[src/rtl/aes_mixcol_pkg.sv]
// Shared GF(2^8) helpers and FSM encoding for the MixColumns engine.
package aes_mixcol_pkg;
  localparam logic [7:0] AES_POLY = 8'h1B;

  typedef enum logic [1:0] {IDLE, BUSY, DONE} state_t;

  function automatic logic [7:0] gf_xtime(input logic [7:0] a);
    return {a[6:0], 1'b0} ^ (a[7] ? AES_POLY : 8'h00);
  endfunction

  function automatic logic [7:0] gf_mul2(input logic [7:0] a);
    return gf_xtime(a);
  endfunction

  function automatic logic [7:0] gf_mul3(input logic [7:0] a);
    return gf_xtime(a) ^ a;
  endfunction

  function automatic logic [7:0] gf_mul9(input logic [7:0] a);
    return gf_xtime(gf_xtime(gf_xtime(a))) ^ a;
  endfunction

  function automatic logic [7:0] gf_mulB(input logic [7:0] a);
    return gf_xtime(gf_xtime(gf_xtime(a))) ^ gf_xtime(a) ^ a;
  endfunction

  function automatic logic [7:0] gf_mulD(input logic [7:0] a);
    return gf_xtime(gf_xtime(gf_xtime(a))) ^ gf_xtime(gf_xtime(a)) ^ a;
  endfunction

  function automatic logic [7:0] gf_mulE(input logic [7:0] a);
    return gf_xtime(gf_xtime(gf_xtime(a))) ^ gf_xtime(gf_xtime(a)) ^ gf_xtime(a);
  endfunction
endpackage

[src/rtl/aes_mixcol_col.sv]
// One MixColumns / InvMixColumns column; byte 0 is the MSB byte of col_i.
module aes_mixcol_col
  import aes_mixcol_pkg::*;
#(
  parameter bit INV_EN = 1'b1
) (
  input  logic [31:0] col_i,
  input  logic        inv_i,
  output logic [31:0] col_o
);
  logic [3:0][7:0] a, fwd, inv;

  assign a = col_i;

  // a[3-i] holds byte i, so rotations index from the top.
  always_comb begin
    fwd = '0;
    inv = '0;
    for (int i = 0; i < 4; i++) begin
      fwd[3-i] = gf_mul2(a[3-i]) ^ gf_mul3(a[3-((i+1)%4)]) ^
                 a[3-((i+2)%4)] ^ a[3-((i+3)%4)];
      inv[3-i] = gf_mulE(a[3-i]) ^ gf_mulB(a[3-((i+1)%4)]) ^
                 gf_mulD(a[3-((i+2)%4)]) ^ gf_mul9(a[3-((i+3)%4)]);
    end
  end

  assign col_o = (INV_EN && inv_i) ? inv : fwd;
endmodule

[src/rtl/aes_mixcol_engine.sv]
// Multi-cycle MixColumns/InvMixColumns engine, COLS_PER_CYCLE columns per clock,
// valid/ready on both sides, uniform latency including bypass.
module aes_mixcol_engine
  import aes_mixcol_pkg::*;
#(
  parameter int COLS_PER_CYCLE = 1,
  parameter bit INV_EN         = 1'b1
) (
  input  logic         clk,
  input  logic         rst,
  input  logic         in_valid,
  output logic         in_ready,
  input  logic [127:0] in_state,
  input  logic         in_inv,
  input  logic         in_bypass,
  output logic         out_valid,
  input  logic         out_ready,
  output logic [127:0] out_state,
  output logic         busy
);
  localparam int C    = COLS_PER_CYCLE;
  localparam int NCYC = 4 / C;

  generate
    if (C != 1 && C != 2 && C != 4) begin : g_bad_cols
      $error("aes_mixcol_engine: COLS_PER_CYCLE must be 1, 2 or 4");
    end
  endgenerate

  state_t             state_q, state_d;
  logic [1:0]         cnt_q, cnt_d;
  logic [3:0][31:0]   work_q, work_d;  // work_q[3] is column 0
  logic               inv_q, inv_d;
  logic               byp_q, byp_d;

  logic [C-1:0][1:0]  col_idx;
  logic [C-1:0][31:0] col_in, col_out;
  logic               accept;

  generate
    for (genvar k = 0; k < C; k++) begin : g_col
      assign col_idx[k] = 2'(int'(cnt_q) * C + k);
      assign col_in[k]  = work_q[2'd3 - col_idx[k]];
      aes_mixcol_col #(.INV_EN(INV_EN)) u_col (
        .col_i (col_in[k]),
        .inv_i (inv_q),
        .col_o (col_out[k])
      );
    end
  endgenerate

  assign in_ready  = (state_q == IDLE) || (state_q == DONE && out_ready);
  assign accept    = in_valid && in_ready;
  assign out_valid = (state_q == DONE);
  assign busy      = (state_q == BUSY);
  assign out_state = work_q;

  always_comb begin
    state_d = state_q;
    cnt_d   = cnt_q;
    work_d  = work_q;
    inv_d   = inv_q;
    byp_d   = byp_q;
    case (state_q)
      BUSY: begin
        if (!byp_q) begin
          for (int k = 0; k < C; k++) work_d[2'd3 - col_idx[k]] = col_out[k];
        end
        cnt_d = cnt_q + 2'd1;
        if (cnt_q == 2'(NCYC - 1)) begin
          cnt_d   = '0;
          state_d = DONE;
        end
      end
      DONE:    if (out_ready) state_d = IDLE;
      default: state_d = IDLE;
    endcase
    // Acceptance from IDLE or from DONE on the same edge the result drains.
    if (accept) begin
      work_d  = in_state;
      inv_d   = in_inv & INV_EN;
      byp_d   = in_bypass;
      cnt_d   = '0;
      state_d = BUSY;
    end
  end

  always_ff @(posedge clk or posedge rst) begin
    if (rst) begin
      state_q <= IDLE;
      cnt_q   <= '0;
      work_q  <= '0;
      inv_q   <= 1'b0;
      byp_q   <= 1'b0;
    end else begin
      state_q <= state_d;
      cnt_q   <= cnt_d;
      work_q  <= work_d;
      inv_q   <= inv_d;
      byp_q   <= byp_d;
    end
  end
endmodule

[config.mk]
export PLATFORM = asap7
export DESIGN_NAME = aes_mixcol_engine
export DESIGN_NICKNAME = d
export VERILOG_FILES = /design/src/rtl/aes_mixcol_pkg.sv /design/src/rtl/aes_mixcol_col.sv /design/src/rtl/aes_mixcol_engine.sv
export SDC_FILE = /design/constraint.sdc
export NUM_CORES = 1
export LEC_CHECK = 0
export ABC_AREA = 1
export BUFFER_PORTS_ARGS = -buffer_cell BUFx2_ASAP7_75t_R
export CELL_PAD_IN_SITES_DETAIL_PLACEMENT = 1
export CELL_PAD_IN_SITES_GLOBAL_PLACEMENT = 2
export CORE_ASPECT_RATIO = 0.6
export CORE_MARGIN = 1
export CORE_UTILIZATION = 38
export CORNER = BC
export DETAILED_ROUTE_END_ITERATION = 12
export PLACE_DENSITY_LB_ADDON = 0.2
export SETUP_SLACK_MARGIN = 15.0
export SLEW_MARGIN = 20
export SYNTH_ARGS = -nofsm -noshare
export SYNTH_HDL_FRONTEND = slang
export SYNTH_SLANG_ARGS = --single-unit
[constraint.sdc]
# times in ps, capacitances in fF
create_clock -name clk -period 450 [get_ports clk]
set_input_delay 22.5 -clock clk [delete_from_list [all_inputs] [get_ports clk]]
set_output_delay 22.5 -clock clk [all_outputs]
set_load 0.5 [all_outputs]
# Word-level counts from Yosys, hierarchy flattened
# Cells that the tools add are included.
# totals
out_inout_bits	131
in_bits	134
regBits	134
# classes
bitwise	64
eq_ne	6
n_reduce_logical	8
mux	28
magnitude_cmp	2
n_addsub	2
# op_table
cell	count
$xor A8 B8 Y8	63
$mux W128	3
$bwmux W128	1
$mux W32	3
$bmux W32 S2	1
$demux W32 S2	1
$mux W5	12
$mux W2	6
$xor A8 B5 Y8	1
$ne A3 B1 Y1 const B	2
$eq A2 B2 Y1 const B	2
$pmux W2 S2	1
$reduce_and A2 Y1	2
$logic_and A1 B1 Y1	3
$lt A2 B3 Y1 const B	1
$add A2 B1 Y2 const B	1
$eq A2 B1 Y1 const B	1
$ge A2 B1 Y1 const B	1
$logic_not A2 Y1	1
$ne A2 B1 Y1 const B	1
$reduce_bool A2 Y1	1
$sub A2 B2 Y2 const A	1
$logic_or A1 B1 Y1	1

# Depth between registers and ports, before layout
# logic_depth
word_depth	19
mapped_depth	18
mapped_depth_nobuf	16

# By module
# Synthesis repeated with hierarchy kept, for this count alone.
# hier_totals
cells_unflattened	1908
area_unflattened_um2	241.853
# modules_own_cells
mod	seq_area_each_um2	instances	cells_each	area_per_inst_um2
aes_mixcol_engine	50.797	1	1388	171.344
aes_mixcol_col	0.000	1	520	70.509

# Worst setup path before layout
# OpenSTA, ideal clock, no wires.
# synth_timing
path_kind	register -> register
startpoint	register cnt_q[0]
endpoint	register work_q (netlist bit out_state[113])
setup_time_ps	14.6
arrival_ps	321.4
path_slack_ps	114.0
t_required_ps	435.4
period_less_slack_ps	336.0
path_stages_with_launch	16
path_cell_list	DFFASRHQNx1 -> BUFx6f -> BUFx6f -> BUFx6f -> NAND2x1 -> AO21x1 -> NAND2x1 -> INVx1 -> AOI21x1 -> NOR2x1 -> XOR2x2 -> XOR2x2 -> XOR2x2 -> OAI22x1 -> NOR2x1 -> OA21x2
# synth_between
elab_chain_cells	17
elab_cells_between_ends	50
cone_classes	add/sub (1); order compare (2); mux (20); bitwise (26); reduce/logical (1)
# synth_rtl
item	line_no	rtl
from (decl)	aes_mixcol_engine.sv:31	logic [1:0] cnt_q, cnt_d;
from (signal assigned)	aes_mixcol_engine.sv:97	cnt_q <= cnt_d;
$sub A2 B2 Y2 *	aes_mixcol_engine.sv:43, aes_mixcol_engine.sv:67	
$bmux W32 S2	aes_mixcol_engine.sv:43	assign col_in[k] = work_q[2'd3 - col_idx[k]];
$mux W32 (implied by the code)	aes_mixcol_engine.sv:43	
$xor A8 B8 Y8	aes_mixcol_pkg.sv:8	return {a[6:0], 1'b0} ^ (a[7] ? AES_POLY : 8'h00);
$mux W5 or $xor A8 B8 Y8 (tied branches)	aes_mixcol_pkg.sv:8	
$xor A8 B8 Y8 or $mux W5 (tied branches)	aes_mixcol_pkg.sv:8	
$xor A8 B8 Y8	aes_mixcol_pkg.sv:8	
$xor A8 B8 Y8 (on tied branches) (2 in a row)	aes_mixcol_pkg.sv:32, aes_mixcol_pkg.sv:24	
$xor A8 B8 Y8 (2 in a row)	aes_mixcol_col.sv:22	inv[3-i] = gf_mulE(a[3-i]) ^ gf_mulB(a[3-((i+1)%4)]) ^
$xor A8 B8 Y8	aes_mixcol_col.sv:23	gf_mulD(a[3-((i+2)%4)]) ^ gf_mul9(a[3-((i+3)%4)]);
$mux W32	aes_mixcol_col.sv:27	assign col_o = (INV_EN && inv_i) ? inv : fwd;
$bwmux W128 *	aes_mixcol_engine.sv:67	for (int k = 0; k < C; k++) work_d[2'd3 - col_idx[k]] = col_out[k];
$mux W128 *	aes_mixcol_engine.sv:66	if (!byp_q) begin
$mux W128 *	aes_mixcol_engine.sv:64	case (state_q)
$mux W128 *	aes_mixcol_engine.sv:79	if (accept) begin
to (signal assigned)	aes_mixcol_engine.sv:98	work_q <= work_d;
to (decl)	aes_mixcol_engine.sv:32	logic [3:0][31:0] work_q, work_d;
# Mark *: on every way between the ends. The rest lies on a longest branch, timed or not. The select of a mux whose other input is x is not followed.
# A chain may end at the register's enable or synchronous reset.

# Final worst setup path
# layout_timing
startpoint	register cnt_q[0]
endpoint	register work_q (netlist bit out_state[117])
# layout_between
elab_chain_cells	17
elab_cells_between_ends	47
cone_classes	add/sub (1); order compare (2); mux (17); bitwise (26); reduce/logical (1)
# layout_rtl
item	line_no
$sub A2 B2 Y2 *	aes_mixcol_engine.sv:43, aes_mixcol_engine.sv:67
$bmux W32 S2	aes_mixcol_engine.sv:43
$mux W32 (implied by the code)	aes_mixcol_engine.sv:43
$mux W5 or $xor A8 B8 Y8 (tied branches)	aes_mixcol_pkg.sv:8
$xor A8 B8 Y8 or $mux W5 (tied branches)	aes_mixcol_pkg.sv:8
$xor A8 B8 Y8 (2 in a row)	aes_mixcol_pkg.sv:8
$xor A8 B8 Y8 (on tied branches) (2 in a row)	aes_mixcol_pkg.sv:32, aes_mixcol_pkg.sv:24
$xor A8 B8 Y8 (2 in a row)	aes_mixcol_col.sv:22
$xor A8 B8 Y8	aes_mixcol_col.sv:23
$mux W32	aes_mixcol_col.sv:27
$bwmux W128 *	aes_mixcol_engine.sv:67
$mux W128 *	aes_mixcol_engine.sv:66
$mux W128 *	aes_mixcol_engine.sv:64
$mux W128 *	aes_mixcol_engine.sv:79
# Marks and branches as above.

==> results.tsv <==
metric	value	unit
status	completed	
gr ovfl total	0	
DR WL M3	3640	µm
post-route ant nets	0	
Initial DRC Count	225	
Seq/Total Area, Yosys	0.243	
share of cells above drive strength 1	0.447	
Setup CP Type	flip-flop to flip-flop	
fmax	2310	MHz
total wire length	7860	µm
IO buf count	264	
via count	18800	
CTS tree	built	
Final setup viols	0	
Syn Area/Cell	0.130	µm²
path category of the worst min-delay check	primary input to flip-flop	
Req. time, crit path	496	ps
Synth top area share	0.243	
I/O Pins	265	
vias in the first global route	17100	
CTS Buffer Depth	2	
Reg2Reg Launch Point	cnt_q[0]$_DFFE_PP0P_	
WL M4	812	µm
placed insts	2127	
final non-filler cell total	2496	
crit start category	flip-flop	
clock-pin slew on the worst setup and hold paths	12	ps
synthesized area	209	µm²
Crit. End Element	flip-flop	
CTS H-tree lvls	4	
most frequent cell after synthesis	XOR2x2	
Area Growth Syn to Fin	27.8	%
Area contributors post-synth	DFFASRHQNx1 (24%), XOR2x2 (20%), AOI21x1 (11%), NAND2x1 (7.5%), NOR2x1 (7.2%)	
XOR/XNOR Fraction of Synth Area	0.228	
dpl hpwl	5870	µm
Post-synth top cells	XOR2x2 (262), INVx1 (199), AOI21x1 (190), NAND2x1 (179), NOR2x1 (173)	
clock skew	7.04	ps
largest net degree at the start of global routing	62	
post-synthesis cell count	1610	
post-layout min period	432	ps
Setup TNS	0	ps
# nets final	2450	
width of the chip	32.3	µm
Netlist cell types	36	
YS warnings	1	
WL M2	3170	µm
Max Fanout on Critical Path	45	
Clock Sinks	134	
Primary FF master, synth	DFFASRHQNx1	
max_cap viols	0	
# diodes	0	
simple-gate share of the synthesized area	0.181	
CP arrival	478	ps
Crit. Startpoint	cnt_q[0]$_DFFE_PP0P_	
main combinational cell family by area after synthesis	compound AO/OA/AOI/OAI gates	
Synth area leader	DFFASRHQNx1	
first-pass GRT wire length	11100	µm
average vias per placed instance	7.51	
Die Y	20.2	µm
Tcrit/Tclk final	0.960	
Synth async-reset ratio	1.00	
DIE AREA	652	µm²
fraction of the mapped netlist area in compound gates	0.270	
Final Max Tran Viols	0	
adder-cell share of the synthesized area	0	
number of buffers created by CTS	17	
row count	67	
GP Congestion	0.632	
RSZ-0062 raised after global routing	true	
wire per inst	3.15	µm
DR DRC count	0	
root buf cell	BUFx8	
synthesized flop and latch total	134	
worst skew pair latency	64	ps
Worst-Margin Slew	219	ps
gr usage total	0.144	
DR pass1 iterations	4	
Hold Startpoint	in_state[76]	
Placeable Area	547	µm²
max_slew headroom	0.314	
Initial Util	0.383	
Hold Vio Cnt, Final	0	
-- stage by stage --
| step | cell area, µm² | util | setup slack [ps] | hold WS [ps] |
|---|---|---|---|---|
| final | 268 | 0.489 | 18.0 | 1.27 |
| after global routing | 268 | 0.489 | 8.50 | 0.750 |
| after CTS | 267 | 0.488 | 19.0 | 0.0863 |
| after detailed placement | 236 | 0.431 | 24.5 | 37.8 |
| after global placement | 236 | 0.431 | 26.0 | 38.3 |
| after floorplan | 215 | - | 114 | 24.4 |
-- sequential cells by signal (all words and copies together), names as in the netlist --
register,count
out_state,128
cnt_q,2
state_q,2
byp_q,1
inv_q,1
-- worst max-delay path, cell delays in order, from the launching register on --
cell and delay (ps):
DFFASRHQNx1 50, BUFx6f 31, NOR2x1 31, OAI21x1 20, NAND2x2 18, XOR2x2 47, XOR2x2 34, NAND2x1 11
NAND2x1 18, XOR2x2 29, XOR2x2 20, AOI21x1 21, NAND2x1 13, AOI22x1 13
-- layer usage --
metal  track usage  up-vias  share of wire
M5          0.0302        4          0.030
M6               0        0              0
M7               0        -              0
M2           0.349    10800           0.40
M3           0.281     1286           0.46
M4          0.0414      239           0.10
M1               -     6468              -
-- what timing repair did --
action	4_1_cts	5_1_grt
endpoints found under the hold margin	151	0
endpoints found under the setup margin	0	33
hold buffers	335	0
setup buffers	0	3
gates resized for setup	0	3
-- worst paths after layout --
| path | slack (ps) | depth (start not counted) | to |
|---|---|---|---|
| hold reg to reg | 40 | 1 | out_state[98]$_DFFE_PP0P_ |
| min in group asynchronous | 8 | 4 | out_state[121]$_DFFE_PP0P_ |
| setup / recovery | 18 | 13 | out_state[117]$_DFFE_PP0P_ |
| hold / removal | 1 | 5 | out_state[76]$_DFFE_PP0P_ |
| setup reg to reg | 18 | 13 | out_state[117]$_DFFE_PP0P_ |
| max in group asynchronous | 307 | 5 | out_state[20]$_DFFE_PP0P_ |
-- logic make-up after synthesis --
| logic type | after synthesis |
|---|---|
| buffers and inverters | 285 |
| other | 1 |
| DFF | 134 |
| xor gates and xnor gates | 297 |
| AOI/OAI and AO/OA | 485 |
| and+or+nand+nor | 408 |
-- area by class of cell --
cell class	instances	area [µm²]
clock buffer	22	5.99
clock inverter	9	1.02
fill	3872	280
inverter	204	9.13
multi-input combinational	1190	142
sequential	134	50.8
tap	168	4.90
tie	134	5.86
timing repair buffer	635	47.3
-- cell usage in the layout (no fill, tap or decap), drive strengths merged --
cell       count
AND2          13
NOR3           3
AO22           3
NAND2        192
NAND3          9
DFFASRHQN    134
AOI21        190
OA22          11
TIEHI        134
XOR2         271
AND3           5
OA21          22
AO32          30
XNOR2         26
OAI22          5
BUF          657
OAI21         77
CKINVDC        1
AO31           2
INV          212
OR2            3
AO21          80
AOI22         65
NOR2         183
Power is not shown: default switching activity piles up to over one toggle a cycle in this logic, so the estimate is an artifact.
